==> config.mk <==
export PLATFORM = asap7
export DESIGN_NAME = dmem_arbiter_flat
export DESIGN_NICKNAME = d
export VERILOG_FILES = /design/src/rtl/dmem_arbiter_if.sv /design/src/rtl/dmem_arbiter.sv /design/src/flat_wrapper.sv
export SDC_FILE = /design/constraint.sdc
export NUM_CORES = 1
export LEC_CHECK = 0
export ABC_AREA = 1
export BUFFER_PORTS_ARGS = -buffer_cell BUFx2_ASAP7_75t_R
export CELL_PAD_IN_SITES_DETAIL_PLACEMENT = 1
export CELL_PAD_IN_SITES_GLOBAL_PLACEMENT = 2
export CORE_MARGIN = 1.5
export CORE_UTILIZATION = 33
export CORNER = WC
export CTS_CLUSTER_SIZE = 30
export DETAILED_ROUTE_END_ITERATION = 10
export GPL_TIMING_DRIVEN = 0
export PLACE_DENSITY = 0.92
export SYNTH_ARGS = -nofsm -noshare
export SYNTH_HDL_FRONTEND = slang
export SYNTH_SLANG_ARGS = --single-unit
==> constraint.sdc <==
# times in ps, capacitances in fF
create_clock -name clk -period 1000 [get_ports clk]
set_input_delay 100 -clock clk [delete_from_list [all_inputs] [get_ports clk]]
set_output_delay 100 -clock clk [all_outputs]
set_load 10 [all_outputs]
==> src/rtl/dmem_arbiter_if.sv <==
// Requester-side bus of the data-memory arbiter: one instance per requester.
// The requester drives req and the access fields; the arbiter answers with a
// one-cycle gnt pulse, then a one-cycle valid pulse carrying rdata/err.
interface dmem_arbiter_if;
  logic        req;
  logic        we;
  logic [1:0]  size;
  logic        sgn;
  logic [31:0] addr;
  logic [31:0] wdata;
  logic        gnt;
  logic        valid;
  logic        err;
  logic [31:0] rdata;

  modport master (
    output req, we, size, sgn, addr, wdata,
    input  gnt, valid, err, rdata
  );

  modport slave (
    input  req, we, size, sgn, addr, wdata,
    output gnt, valid, err, rdata
  );
endinterface

==> src/rtl/dmem_arbiter.sv <==
// Two-port round-robin sequencer in front of a single-cycle byte-addressed
// data memory. Requester A is the CPU load/store path, B the debug/loader.
// Each access takes IDLE/DONE -> ACCESS (gnt, memory driven) -> DONE (valid),
// so a continuously requesting port can complete every second cycle.
// Optional feature: define DMEM_ARB_BOUNDS_CHECK_EN to flag any access whose
// aligned word extends past MEM_BYTES as an error.
module dmem_arbiter #(
  parameter int MEM_BYTES    = 128,
  parameter bit RESET_PRIO_B = 1'b0
) (
  input  logic          clk,
  input  logic          rst,
  dmem_arbiter_if.slave a,
  dmem_arbiter_if.slave b,
  output logic [31:0]   daddr,
  output logic [31:0]   dwdata,
  output logic [3:0]    we,
  input  logic [31:0]   drdata
);

`ifdef DMEM_ARB_BOUNDS_CHECK_EN
  localparam bit BOUNDS_EN = 1'b1;
`else
  localparam bit BOUNDS_EN = 1'b0;
`endif

  typedef enum logic [1:0] {
    IDLE   = 2'd0,
    ACCESS = 2'd1,
    DONE   = 2'd2
  } state_t;

  state_t state;
  logic   prio_b;

  // Access context latched at grant time, consumed in ACCESS
  logic       port_p1;
  logic       st_p1;
  logic [1:0] size_p1;
  logic       sgn_p1;
  logic [1:0] lo_p1;
  logic       err_p1;

  logic        pick_a;
  logic        pick_b;
  logic        sel_we;
  logic [1:0]  sel_size;
  logic        sel_sgn;
  logic [31:0] sel_addr;
  logic [31:0] sel_wdata;
  logic [32:0] sel_end;
  logic        sel_oob;
  logic        sel_err;

  // Half must sit on an even address, word on a multiple of four; size 3 is illegal
  function automatic logic misaligned(input logic [1:0] size, input logic [1:0] lo);
    logic r;
    case (size)
      2'd0:    r = 1'b0;
      2'd1:    r = lo[0];
      2'd2:    r = (lo != 2'd0);
      default: r = 1'b1;
    endcase
    return r;
  endfunction

  function automatic logic [3:0] byte_en(input logic [1:0] size, input logic [1:0] lo);
    logic [3:0] r;
    case (size)
      2'd0:    r = 4'b0001 << lo;
      2'd1:    r = lo[1] ? 4'b1100 : 4'b0011;
      default: r = 4'b1111;
    endcase
    return r;
  endfunction

  // Store data is replicated across all lanes so byte enables alone pick the target
  function automatic logic [31:0] store_data(input logic [1:0] size, input logic [31:0] wd);
    logic [31:0] r;
    case (size)
      2'd0:    r = {4{wd[7:0]}};
      2'd1:    r = {2{wd[15:0]}};
      default: r = wd;
    endcase
    return r;
  endfunction

  function automatic logic [31:0] load_data(input logic [1:0] size, input logic sgn,
                                            input logic [1:0] lo, input logic [31:0] rd);
    logic [7:0]  b8;
    logic [15:0] h16;
    logic [31:0] r;
    b8  = rd[8*lo +: 8];
    h16 = rd[16*lo[1] +: 16];
    case (size)
      2'd0:    r = sgn ? {{24{b8[7]}}, b8} : {24'd0, b8};
      2'd1:    r = sgn ? {{16{h16[15]}}, h16} : {16'd0, h16};
      default: r = rd;
    endcase
    return r;
  endfunction

  // Round-robin winner selection and per-access checks on the winner's fields
  always_comb begin
    pick_a    = a.req && (!b.req || !prio_b);
    pick_b    = b.req && (!a.req || prio_b);
    sel_we    = pick_b ? b.we    : a.we;
    sel_size  = pick_b ? b.size  : a.size;
    sel_sgn   = pick_b ? b.sgn   : a.sgn;
    sel_addr  = pick_b ? b.addr  : a.addr;
    sel_wdata = pick_b ? b.wdata : a.wdata;
    sel_end   = {1'b0, sel_addr[31:2], 2'b00} + 33'd3;
    sel_oob   = (sel_end >= 33'(MEM_BYTES));
    sel_err   = misaligned(sel_size, sel_addr[1:0]) || (sel_oob && BOUNDS_EN);
  end

  // Sequencer FSM with registered grant, completion and memory-side outputs
  always_ff @(posedge clk or posedge rst) begin
    if (rst) begin
      state   <= IDLE;
      prio_b  <= RESET_PRIO_B;
      a.gnt   <= 1'b0;
      a.valid <= 1'b0;
      a.err   <= 1'b0;
      a.rdata <= 32'd0;
      b.gnt   <= 1'b0;
      b.valid <= 1'b0;
      b.err   <= 1'b0;
      b.rdata <= 32'd0;
      daddr   <= 32'd0;
      dwdata  <= 32'd0;
      we      <= 4'd0;
    end else begin
      a.gnt   <= 1'b0;
      b.gnt   <= 1'b0;
      a.valid <= 1'b0;
      b.valid <= 1'b0;
      daddr   <= 32'd0;
      dwdata  <= 32'd0;
      we      <= 4'd0;
      case (state)
        IDLE, DONE: begin
          if (pick_a || pick_b) begin
            state   <= ACCESS;
            port_p1 <= pick_b;
            st_p1   <= sel_we;
            size_p1 <= sel_size;
            sgn_p1  <= sel_sgn;
            lo_p1   <= sel_addr[1:0];
            err_p1  <= sel_err;
            a.gnt   <= pick_a;
            b.gnt   <= pick_b;
            daddr   <= sel_addr;
            dwdata  <= sel_we ? store_data(sel_size, sel_wdata) : 32'd0;
            we      <= (sel_we && !sel_err) ? byte_en(sel_size, sel_addr[1:0]) : 4'd0;
            if (a.req && b.req)
              prio_b <= pick_a;
          end else begin
            state <= IDLE;
          end
        end
        ACCESS: begin
          state <= DONE;
          if (port_p1) begin
            b.valid <= 1'b1;
            b.err   <= err_p1;
            b.rdata <= (st_p1 || err_p1) ? 32'd0 : load_data(size_p1, sgn_p1, lo_p1, drdata);
          end else begin
            a.valid <= 1'b1;
            a.err   <= err_p1;
            a.rdata <= (st_p1 || err_p1) ? 32'd0 : load_data(size_p1, sgn_p1, lo_p1, drdata);
          end
        end
        default: state <= IDLE;
      endcase
    end
  end

endmodule

==> src/flat_wrapper.sv <==
// flat-port wrapper written by rule: the top's interface ports become plain ports
module dmem_arbiter_flat 
#(
  parameter int MEM_BYTES    = 128,
  parameter bit RESET_PRIO_B = 1'b0
)
  (clk, rst, daddr, dwdata, we, drdata, a_req, a_we, a_size, a_sgn, a_addr, a_wdata, a_gnt, a_valid, a_err, a_rdata, b_req, b_we, b_size, b_sgn, b_addr, b_wdata, b_gnt, b_valid, b_err, b_rdata);
  dmem_arbiter_if a_i ();
  dmem_arbiter_if b_i ();
  input  logic clk;
  input  logic rst;
  output logic [31:0] daddr;
  output logic [31:0] dwdata;
  output logic [3:0] we;
  input  logic [31:0] drdata;
  input wire logic [$bits(a_i.req)-1:0] a_req;
  input wire logic [$bits(a_i.we)-1:0] a_we;
  input wire logic [$bits(a_i.size)-1:0] a_size;
  input wire logic [$bits(a_i.sgn)-1:0] a_sgn;
  input wire logic [$bits(a_i.addr)-1:0] a_addr;
  input wire logic [$bits(a_i.wdata)-1:0] a_wdata;
  output wire logic [$bits(a_i.gnt)-1:0] a_gnt;
  output wire logic [$bits(a_i.valid)-1:0] a_valid;
  output wire logic [$bits(a_i.err)-1:0] a_err;
  output wire logic [$bits(a_i.rdata)-1:0] a_rdata;
  input wire logic [$bits(b_i.req)-1:0] b_req;
  input wire logic [$bits(b_i.we)-1:0] b_we;
  input wire logic [$bits(b_i.size)-1:0] b_size;
  input wire logic [$bits(b_i.sgn)-1:0] b_sgn;
  input wire logic [$bits(b_i.addr)-1:0] b_addr;
  input wire logic [$bits(b_i.wdata)-1:0] b_wdata;
  output wire logic [$bits(b_i.gnt)-1:0] b_gnt;
  output wire logic [$bits(b_i.valid)-1:0] b_valid;
  output wire logic [$bits(b_i.err)-1:0] b_err;
  output wire logic [$bits(b_i.rdata)-1:0] b_rdata;
  assign a_i.req = a_req;
  assign a_i.we = a_we;
  assign a_i.size = a_size;
  assign a_i.sgn = a_sgn;
  assign a_i.addr = a_addr;
  assign a_i.wdata = a_wdata;
  assign a_gnt = a_i.gnt;
  assign a_valid = a_i.valid;
  assign a_err = a_i.err;
  assign a_rdata = a_i.rdata;
  assign b_i.req = b_req;
  assign b_i.we = b_we;
  assign b_i.size = b_size;
  assign b_i.sgn = b_sgn;
  assign b_i.addr = b_addr;
  assign b_i.wdata = b_wdata;
  assign b_gnt = b_i.gnt;
  assign b_valid = b_i.valid;
  assign b_err = b_i.err;
  assign b_rdata = b_i.rdata;
  dmem_arbiter #(.MEM_BYTES(MEM_BYTES), .RESET_PRIO_B(RESET_PRIO_B)) u_core (.clk(clk), .rst(rst), .a(a_i), .b(b_i), .daddr(daddr), .dwdata(dwdata), .we(we), .drdata(drdata));
endmodule
### Word level (Yosys, flattened, before mapping)

Index checks and enable logic that the tools add are counted.

| operators by class | value |
|---|---|
| $mul | 0 |
| add/sub/neg operators | 0 |
| bitwise logic cells | 2 |
| shift operators | 3 |
| equality and inequality tests | 5 |
| div/mod/pow operators | 0 |
| mux-type cells | 31 |
| magnitude comparators | 0 |
| reductions and logical operators | 21 |

Operators with widths:

| kind | count |
|---|---|
| $mux 32 | 10 |
| $pmux 32 s2 | 2 |
| $shiftx 32x6->16 | 1 |
| $shiftx 32x6->8 | 1 |
| $mux 4 | 4 |
| $mux 1 | 11 |
| $pmux 4 s2 | 1 |
| $eq 2x1->1 const B | 3 |
| $logic_not 2->1 | 3 |
| $reduce_and 3->1 | 2 |
| $eq 2x2->1 const B | 2 |
| $logic_and 1x1->1 | 4 |
| $logic_not 1->1 | 4 |
| $logic_or 1x1->1 | 4 |
| $pmux 2 s2 | 1 |
| $reduce_and 2->1 | 2 |
| $shl 1x2->4 const A | 1 |
| $pmux 1 s3 | 1 |
| $mux 2 | 1 |
| $not 1->1 | 2 |
| $reduce_bool 2->1 | 1 |
| $reduce_or 2->1 | 1 |

| storage, ports and cells | value |
|---|---|
| memories kept | 0 |
| RAM bits | 0 |
| latch bits | 0 |
| output and inout bits | 138 |
| register bits after elaboration | 149 |
| logic and storage cells | 81 |
| input bits | 172 |
| bits in read-only memories | 0 |

### Logic depth before layout (Yosys ltp)

Gate-level depths: netlist of run 1.

| logic depth | value |
|---|---|
| depth in word-level cells | 11 |
| mapped depth | 9 |

### Least setup slack after synthesis of run 1

Ideal clock, no wire load.

| timing path | value |
|---|---|
| kind | flip-flop to flip-flop |
| from | reg u_core.prio_b |
| to | reg u_core.dwdata[24] |
| cell stages (with the launch flop) | 9 |
| path buffers | 2 |
| required time | 963.3 ps |
| clock period less this slack | 450.5 ps |
| setup slack | 549.5 ps |
| arrival time | 413.9 ps |
| path through | DFFASRHQNx1 NAND2x2 BUFx6f AO21x1 OAI21x1 NOR2x2 INVx3 BUFx12f AOI21x1 |

| on the way | value |
|---|---|
| cells in the longest elaborated chain, start to end | 8 |

RTL lines:

| what | RTL line | RTL |
|---|---|---|
| start, declared | dmem_arbiter.sv:34 | `logic prio_b;` |
| start signal, assigned | dmem_arbiter.sv:157 | `prio_b <= pick_a;` |
| $logic_or 1x1->1 | dmem_arbiter.sv:106 | `pick_b = b.req && (!a.req \|\| prio_b);` |
| $logic_and 1x1->1 | dmem_arbiter.sv:106 |  |
| $mux 2 | dmem_arbiter.sv:108 | `sel_size = pick_b ? b.size : a.size;` |
| $eq 2x1->1 or $logic_not 2->1 (tied branches) | dmem_arbiter.sv:80 | `case (size)` |
| $pmux 32 s2 | dmem_arbiter.sv:80 |  |
| $mux 32 | dmem_arbiter.sv:154 | `dwdata <= sel_we ? store_data(sel_size, sel_wdata) : 32'd0;` |
| $mux 32 (*) | dmem_arbiter.sv:143 | `if (pick_a \|\| pick_b) begin` |
| $mux 32 (*) | dmem_arbiter.sv:141 | `case (state)` |
| end signal, assigned | dmem_arbiter.sv:154 |  |
| end, declared | dmem_arbiter.sv:16 | `output logic [31:0] dwdata,` |

Mark *: on every way between the ends. The rest lies on a longest branch, timed or not.
A chain may end at the register's enable or synchronous reset.

### Worst setup path after layout of run 1

| timing path | value |
|---|---|
| from | reg u_core.prio_b |
| to | reg u_core.dwdata[19] |

The elaborated chain is that of the path after synthesis.

==> run summary, run 1 <==
Clock Path Buffers -> 2
worst-path fanout max -> 10
fin area -> 164 sq um
Sw Share -> 50.2%
Gate power share -> 57.3%
most common cell after layout, fill and taps aside -> BUFx2
routed len/inst -> 2.42 microns
post-layout power -> 766 uW
CTS tree -> built
Clock Power Share -> 16.7%
Hold Fails Final Rpt -> 0
I/O pin count -> 310
vias per cell -> 6.21
vias in the first global route -> 9364
Std-Cell Rows -> 70
detailed placement HPWL -> 3090 microns
post-synthesis register bit count -> 149
Tot GR Track Use -> 9.12%
Final nets -> 1571
worst setup path class -> flip-flop to flip-flop
Leak -> 1.56 uW
Top FF cell, synth -> DFFASRHQNx1
drt total wl -> 3760 microns
M2 wire length -> 1370 microns
Die X -> 22.3 microns
Final min period -> 516 ps
CTS clk-pin slew, worst paths -> 25 ps
skew final -> 8.12 ps
Worst VDD drop -> 1.51 mV
Reg power frac -> 26.0%
Core Area -> 363 sq um
Die Y -> 22.3 microns
M4 wire len -> 527 microns
Final Non-Filler Cells -> 1551
Net Switching -> 384 uW
type of destination of the critical path -> flip-flop
Slew Limit Fails -> 0
Seq/Total Area, Yosys -> 45.5%
buffers plus inverters on the worst setup path -> 3
Worst slew margin -> 49.4%
fraction of layout cells with a size suffix above 1 -> 38.3%
worst-margin pin slew -> 162 ps
worst setup slack after layout -> 484 ps
post-synth top area cell -> DFFASRHQNx1
Worst path top cell family by delay -> buffers and inverters
Synth-to-Final Area Change -> 33.7%
Post-Place Worst Slack -> 483 ps
initial core utilization -> 33.7%
largest net degree at the start of global routing -> 39
status -> completed
Root Buffer -> BUFx4
GPL Wtd Cong -> 0.570
Yosys cell types -> 33
commonest non-fill, non-tap cells in the layout -> BUFx2 (384), INVx1 (166), DFFASRHQNx1 (141), TIEHIx1 (141), AOI21x1 (112)
H-tree depth -> 4
Post-CTS Setup Bufs -> 0
Tightest Hold Check Type -> primary input to flip-flop
Worst-Skew Late Latency -> 128 ps
clk sinks -> 149
Max Freq -> 1940 MHz
IO Port Bufs -> 308
M3 wire length -> 1730 microns
ys async rst share -> 94.6%
power density over cell area -> 4680 nW/um^2
DIE AREA -> 496 sq um
Fin Setup TNS -> 0 ps
post-route ant nets -> 0
Post-DP Area -> 157 sq um
initial DRC count -> 180
Post-Place Cells -> 1489
Yosys Warn Count -> 7
synthesized netlist cell count -> 897
total congestion overflow -> 0
RSZ-0062 raised after global routing -> false
Final Setup Violations -> 0
crit path launch type -> flip-flop
Synth Cell Area -> 123 sq um
first-pass GRT wire length -> 5580 microns
crit path max-delay cell type -> DFFASRHQNx1
Required @ worst endpoint -> 1093 ps
synth top area cells -> DFFASRHQNx1 (44%), AOI21x1 (11%), NOR2x1 (6.4%)
Avg Cell Area, Syn -> 0.137 sq um
Max Cap Viol -> 0
Worst EP arrival -> 610 ps
cts bufs inserted -> 17
Residual DRC -> 0
Crit path largest cell delay -> 117 ps
Synth top area share -> 43.6%
PostCTS Resize Cnt -> 0
Final Cycle Share -> 51.6%
drt first pass iters -> 4
Int Pwr -> 380 uW
crit-path cells -> NAND2x2 > BUFx6f > AO21x1 > OAI21x1 > NOR2x2 > INVx3 > BUFx12f > AOI21x1
antenna cells -> 0
via count -> 9628
-- path summary, 6_finish.rpt --
check                                          start                        endpoint  slack (ps)  cells past startpoint
setup / recovery           u_core.prio_b$_DFFE_PP0P_     u_core.dwdata[19]$_DFF_PP0_         484                      8
min in group asynchronous                        rst          u_core.we[3]$_DFF_PP0_          28                      3
hold / removal                                 b_sgn         u_core.sgn_p1$_DFFE_PP_           9                      3
setup reg to reg           u_core.prio_b$_DFFE_PP0P_     u_core.dwdata[19]$_DFF_PP0_         484                      8
max in group asynchronous                        rst  u_core.a.rdata[18]$_DFFE_PP0P_         818                      5
hold reg to reg               u_core.st_p1$_DFFE_PP_          u_core.st_p1$_DFFE_PP_          75                      1
-- metrics by stage --
stage,utilization (%),hold WS (ps)
2_1_floorplan,-,72.2
3_3_place_gp,42.7,75.3
3_5_place_dp,43.1,76.3
4_1_cts,44.8,0.00198
5_1_grt,45.1,1.36
6_report,45.1,9.13
-- synthesized netlist by cell type (all sizes together), types with 8 or more instances --
cell	instances
INV	174
AND2	30
AOI21	112
NAND2	85
AO21	41
DFFHQN	8
AOI22	9
OAI22	15
OA21	60
BUF	53
AND3	16
NOR2	93
DFFASRHQN	141
OAI21	45
-- timing repair --
item,in CTS,in global routing
endpoints found under the setup margin,0,0
hold endpoints to repair,16,17
hold buffers,14,17
-- metal layers --
layer | vias to the layer above | track usage, % | share of wire [%]
M1 | 3672 | - | -
M2 | 5219 | 18.9 | 36
M3 | 610 | 17.2 | 46
M4 | 127 | 6.19 | 14
M5 | 0 | 2.70 | 3.6
M6 | 0 | 0 | 0
M7 | - | 0 | 0
-- cell type report --
type	count	area, sq um
Clock inverter	6	0.496
Fill cell	2514	199
Sequential cell	149	55.8
Tie cell	141	6.17
Clock buffer	25	4.52
Inverter	174	7.84
Multi-Input combinational cell	520	54.2
Buffer	53	4.80
Tap cell	140	4.08
Timing Repair Buffer	343	26.0
-- logic make-up (layout without fill, tap and decap cells) --
group                  count (synthesis)  count (layout)  synth area share (%)
other                                  1             141                0.0357
buffers and inverters                227             601                  10.3
flip-flops                           149             149                  45.5
XOR/XNOR                               1               1                 0.131
AO/OA/AOI/OAI                        284             284                  26.0
AND/OR/NAND/NOR                      235             235                  18.1
-- flip-flops by register name, summed over array words and instances, names as in the netlist, 2 cells and up --
register / count
u_core.dwdata: 32
u_core.a.rdata: 32
u_core.daddr: 32
u_core.we: 4
u_core.b.rdata: 32
u_core.lo_p1: 2
u_core.state: 2
u_core.size_p1: 2
-- tightest hold or removal path, delay by kind of cell --
kind            cells  cell delay (ps)
buf+inv             1               25
compound gates      2               32
-- power groups by stage --
stage	clock, uW	combinational, uW	sequential [uW]
after global placement	0	437	203
final	128	439	199
after floorplan	0	353	201
after CTS	130	443	199
after detailed placement	0	441	202
after global routing	135	459	201
Note: power is estimated with default switching activity, not from simulation.
==> inputs of run 2 (changes only) <==
- clock period: 1000 -> 510 ps (I/O delays scaled with it)
==> run 2 against run 1 <==
Wire length grew 15%. Cell count is 11% higher. First-iteration DRC count is 43% lower. Total power is 100% higher. Fmax up 4.0%. Worst setup slack worse by 470 ps. Clock skew increased by 0.075 ps. Critical endpoint is now u_core.dwdata[9]$_DFF_PP0_.
==> run summary, run 2 (synthesis results as in run 1) <==
cts bufs inserted -> 17 (unchanged)
Worst EP arrival -> 588 ps (-22 ps)
Worst VDD drop -> 2.69 mV (+77%)
drt total wl -> 4340 microns (+15%)
status -> completed
Final min period -> 497 ps (-19.8 ps)
Root Buffer -> BUFx4
total congestion overflow -> 0 (unchanged)
antenna cells -> 0 (unchanged)
Fin Setup TNS -> 0 ps (unchanged)
first-pass GRT wire length -> 6290 microns (+13%)
vias per cell -> 6.25 (+0.75%)
largest net degree at the start of global routing -> 55 (+41%)
Clock Path Buffers -> 2 (unchanged)
Tightest Hold Check Type -> primary input to flip-flop
Leak -> 1.73 uW (+11%)
Die X -> 22.3 microns (unchanged)
Tot GR Track Use -> 10.1% (+1.0 points)
drt first pass iters -> 2 (-2)
Max Freq -> 2010 MHz (+4.0%)
worst-margin pin slew -> 155 ps (-6.94 ps)
GPL Wtd Cong -> 0.575 (+0.93%)
Layout Utilization -> 48.6% (+3.5 points)
initial core utilization -> 33.7% (unchanged)
Die Y -> 22.3 microns (unchanged)
Slew Limit Fails -> 0 (unchanged)
Synth-to-Final Area Change -> 44.2%
type of destination of the critical path -> flip-flop
CTS tree -> built
IO Port Bufs -> 308 (unchanged)
Worst-Skew Late Latency -> 127 ps (about the same)
Final Cycle Share -> 97.4% (+46 points)
post-route ant nets -> 0 (unchanged)
fraction of layout cells with a size suffix above 1 -> 45.2% (+6.9 points)
Std-Cell Rows -> 70 (unchanged)
commonest non-fill, non-tap cells in the layout -> BUFx2 (562), INVx1 (166), DFFASRHQNx1 (141), TIEHIx1 (141), AOI21x1 (112)
power density over cell area -> 8680 nW/um^2 (+86%)
routed len/inst -> 2.51 microns (+3.5%)
skew final -> 8.19 ps (+0.0748 ps)
crit path launch type -> flip-flop
Worst slew margin -> 51.6% (+2.2 points)
worst setup path class -> flip-flop to flip-flop
vias in the first global route -> 10500 (+12%)
Hold Fails Final Rpt -> 0 (unchanged)
worst-path fanout max -> 10 (unchanged)
I/O pin count -> 310 (unchanged)
initial DRC count -> 103 (-43%)
Final Setup Violations -> 0 (unchanged)
Residual DRC -> 0 (unchanged)
H-tree depth -> 4 (unchanged)
most common cell after layout, fill and taps aside -> BUFx2
via count -> 10800 (+12%)
RSZ-0062 raised after global routing -> false
Final nets -> 1748 (+11%)
Core Area -> 363 sq um (unchanged)
CTS clk-pin slew, worst paths -> 24 ps (about the same)
DIE AREA -> 496 sq um (unchanged)
Max Cap Viol -> 0 (unchanged)
clk sinks -> 149 (unchanged)
Required @ worst endpoint -> 601 ps (-492 ps)
detailed placement HPWL -> 3070 microns (-0.71%)
[run 2: cell types whose count changed in the layout (fill, tap and decap cells not counted), sizes merged]
cell | previous run | this run
BUF | 421 | 599
[run 2: per-stage QoR]
step           setup slack, ps  instance area, sq um  power, uW  hold WS, ps  instances
3_3_place_gp             -23.1                   155       1250         74.9       1485
6_report                  13.4                   177       1530         9.28       1729
4_1_cts                   6.51                   175       1540        0.175       1706
2_1_floorplan             59.5                   129       1090         62.2       1037
3_5_place_dp              6.59                   156       1260         78.2       1488
5_1_grt                  0.663                   177       1590        -1.44       1729
[run 2: layout make-up]
type,count,area [sq um]
Clock buffer,26,4.59
Tap cell,140,4.08
Fill cell,2611,187
Clock inverter,6,0.481
Multi-Input combinational cell,520,54.2
Buffer,53,4.81
Timing Repair Buffer,520,38.8
Inverter,174,7.87
Sequential cell,149,55.8
Tie cell,141,6.17
[run 2: timing repair]
action / CTS / global route
setup buffers: 1 / 0
setup endpoints to repair: 4 / 22
hold buffers: 185 / 23
gates resized for setup: 0 / 1
pin swaps: 0 / 1
endpoints found under the hold margin: 148 / 28
[run 2: final timing paths]
path	from	end	slack, ps	depth (start not counted)
max	u_core.prio_b$_DFFE_PP0P_	u_core.dwdata[9]$_DFF_PP0_	13	8
min	b_we	u_core.we[1]$_DFF_PP0_	9	3
max reg2reg	u_core.prio_b$_DFFE_PP0P_	u_core.dwdata[9]$_DFF_PP0_	13	8
min reg2reg	u_core.st_p1$_DFFE_PP_	u_core.st_p1$_DFFE_PP_	77	1
max in group asynchronous	rst	u_core.b.rdata[22]$_DFFE_PP0P_	332	7
min in group asynchronous	rst	u_core.we[3]$_DFF_PP0_	31	5
[run 2: routing by layer]
metal	global-route usage (%)	share of wire, %	up-vias	wire (microns)
M1	-	-	4027	-
M2	20.0	33	5855	1440
M3	20.8	50	781	2150
M4	6.80	15	148	631
M5	1.96	2.6	2	113
M6	0	0	0	0
M7	0	0	-	0
[run 2: power breakdown]
group | internal, uW | switching [uW]
sequential | 361 | 29.4
combinational | 257 | 633
clock | 146 | 106
total | 765 | 768
[run 2: critical path, cell delays in order (launching register included)]
cell	delay, ps
DFFASRHQNx1	115
NAND2x2	52
NAND2x2	38
NAND2x2	64
NAND2x2	57
NOR2x2	43
BUFx12f	42
NAND2x2	21
AOI21x1	20
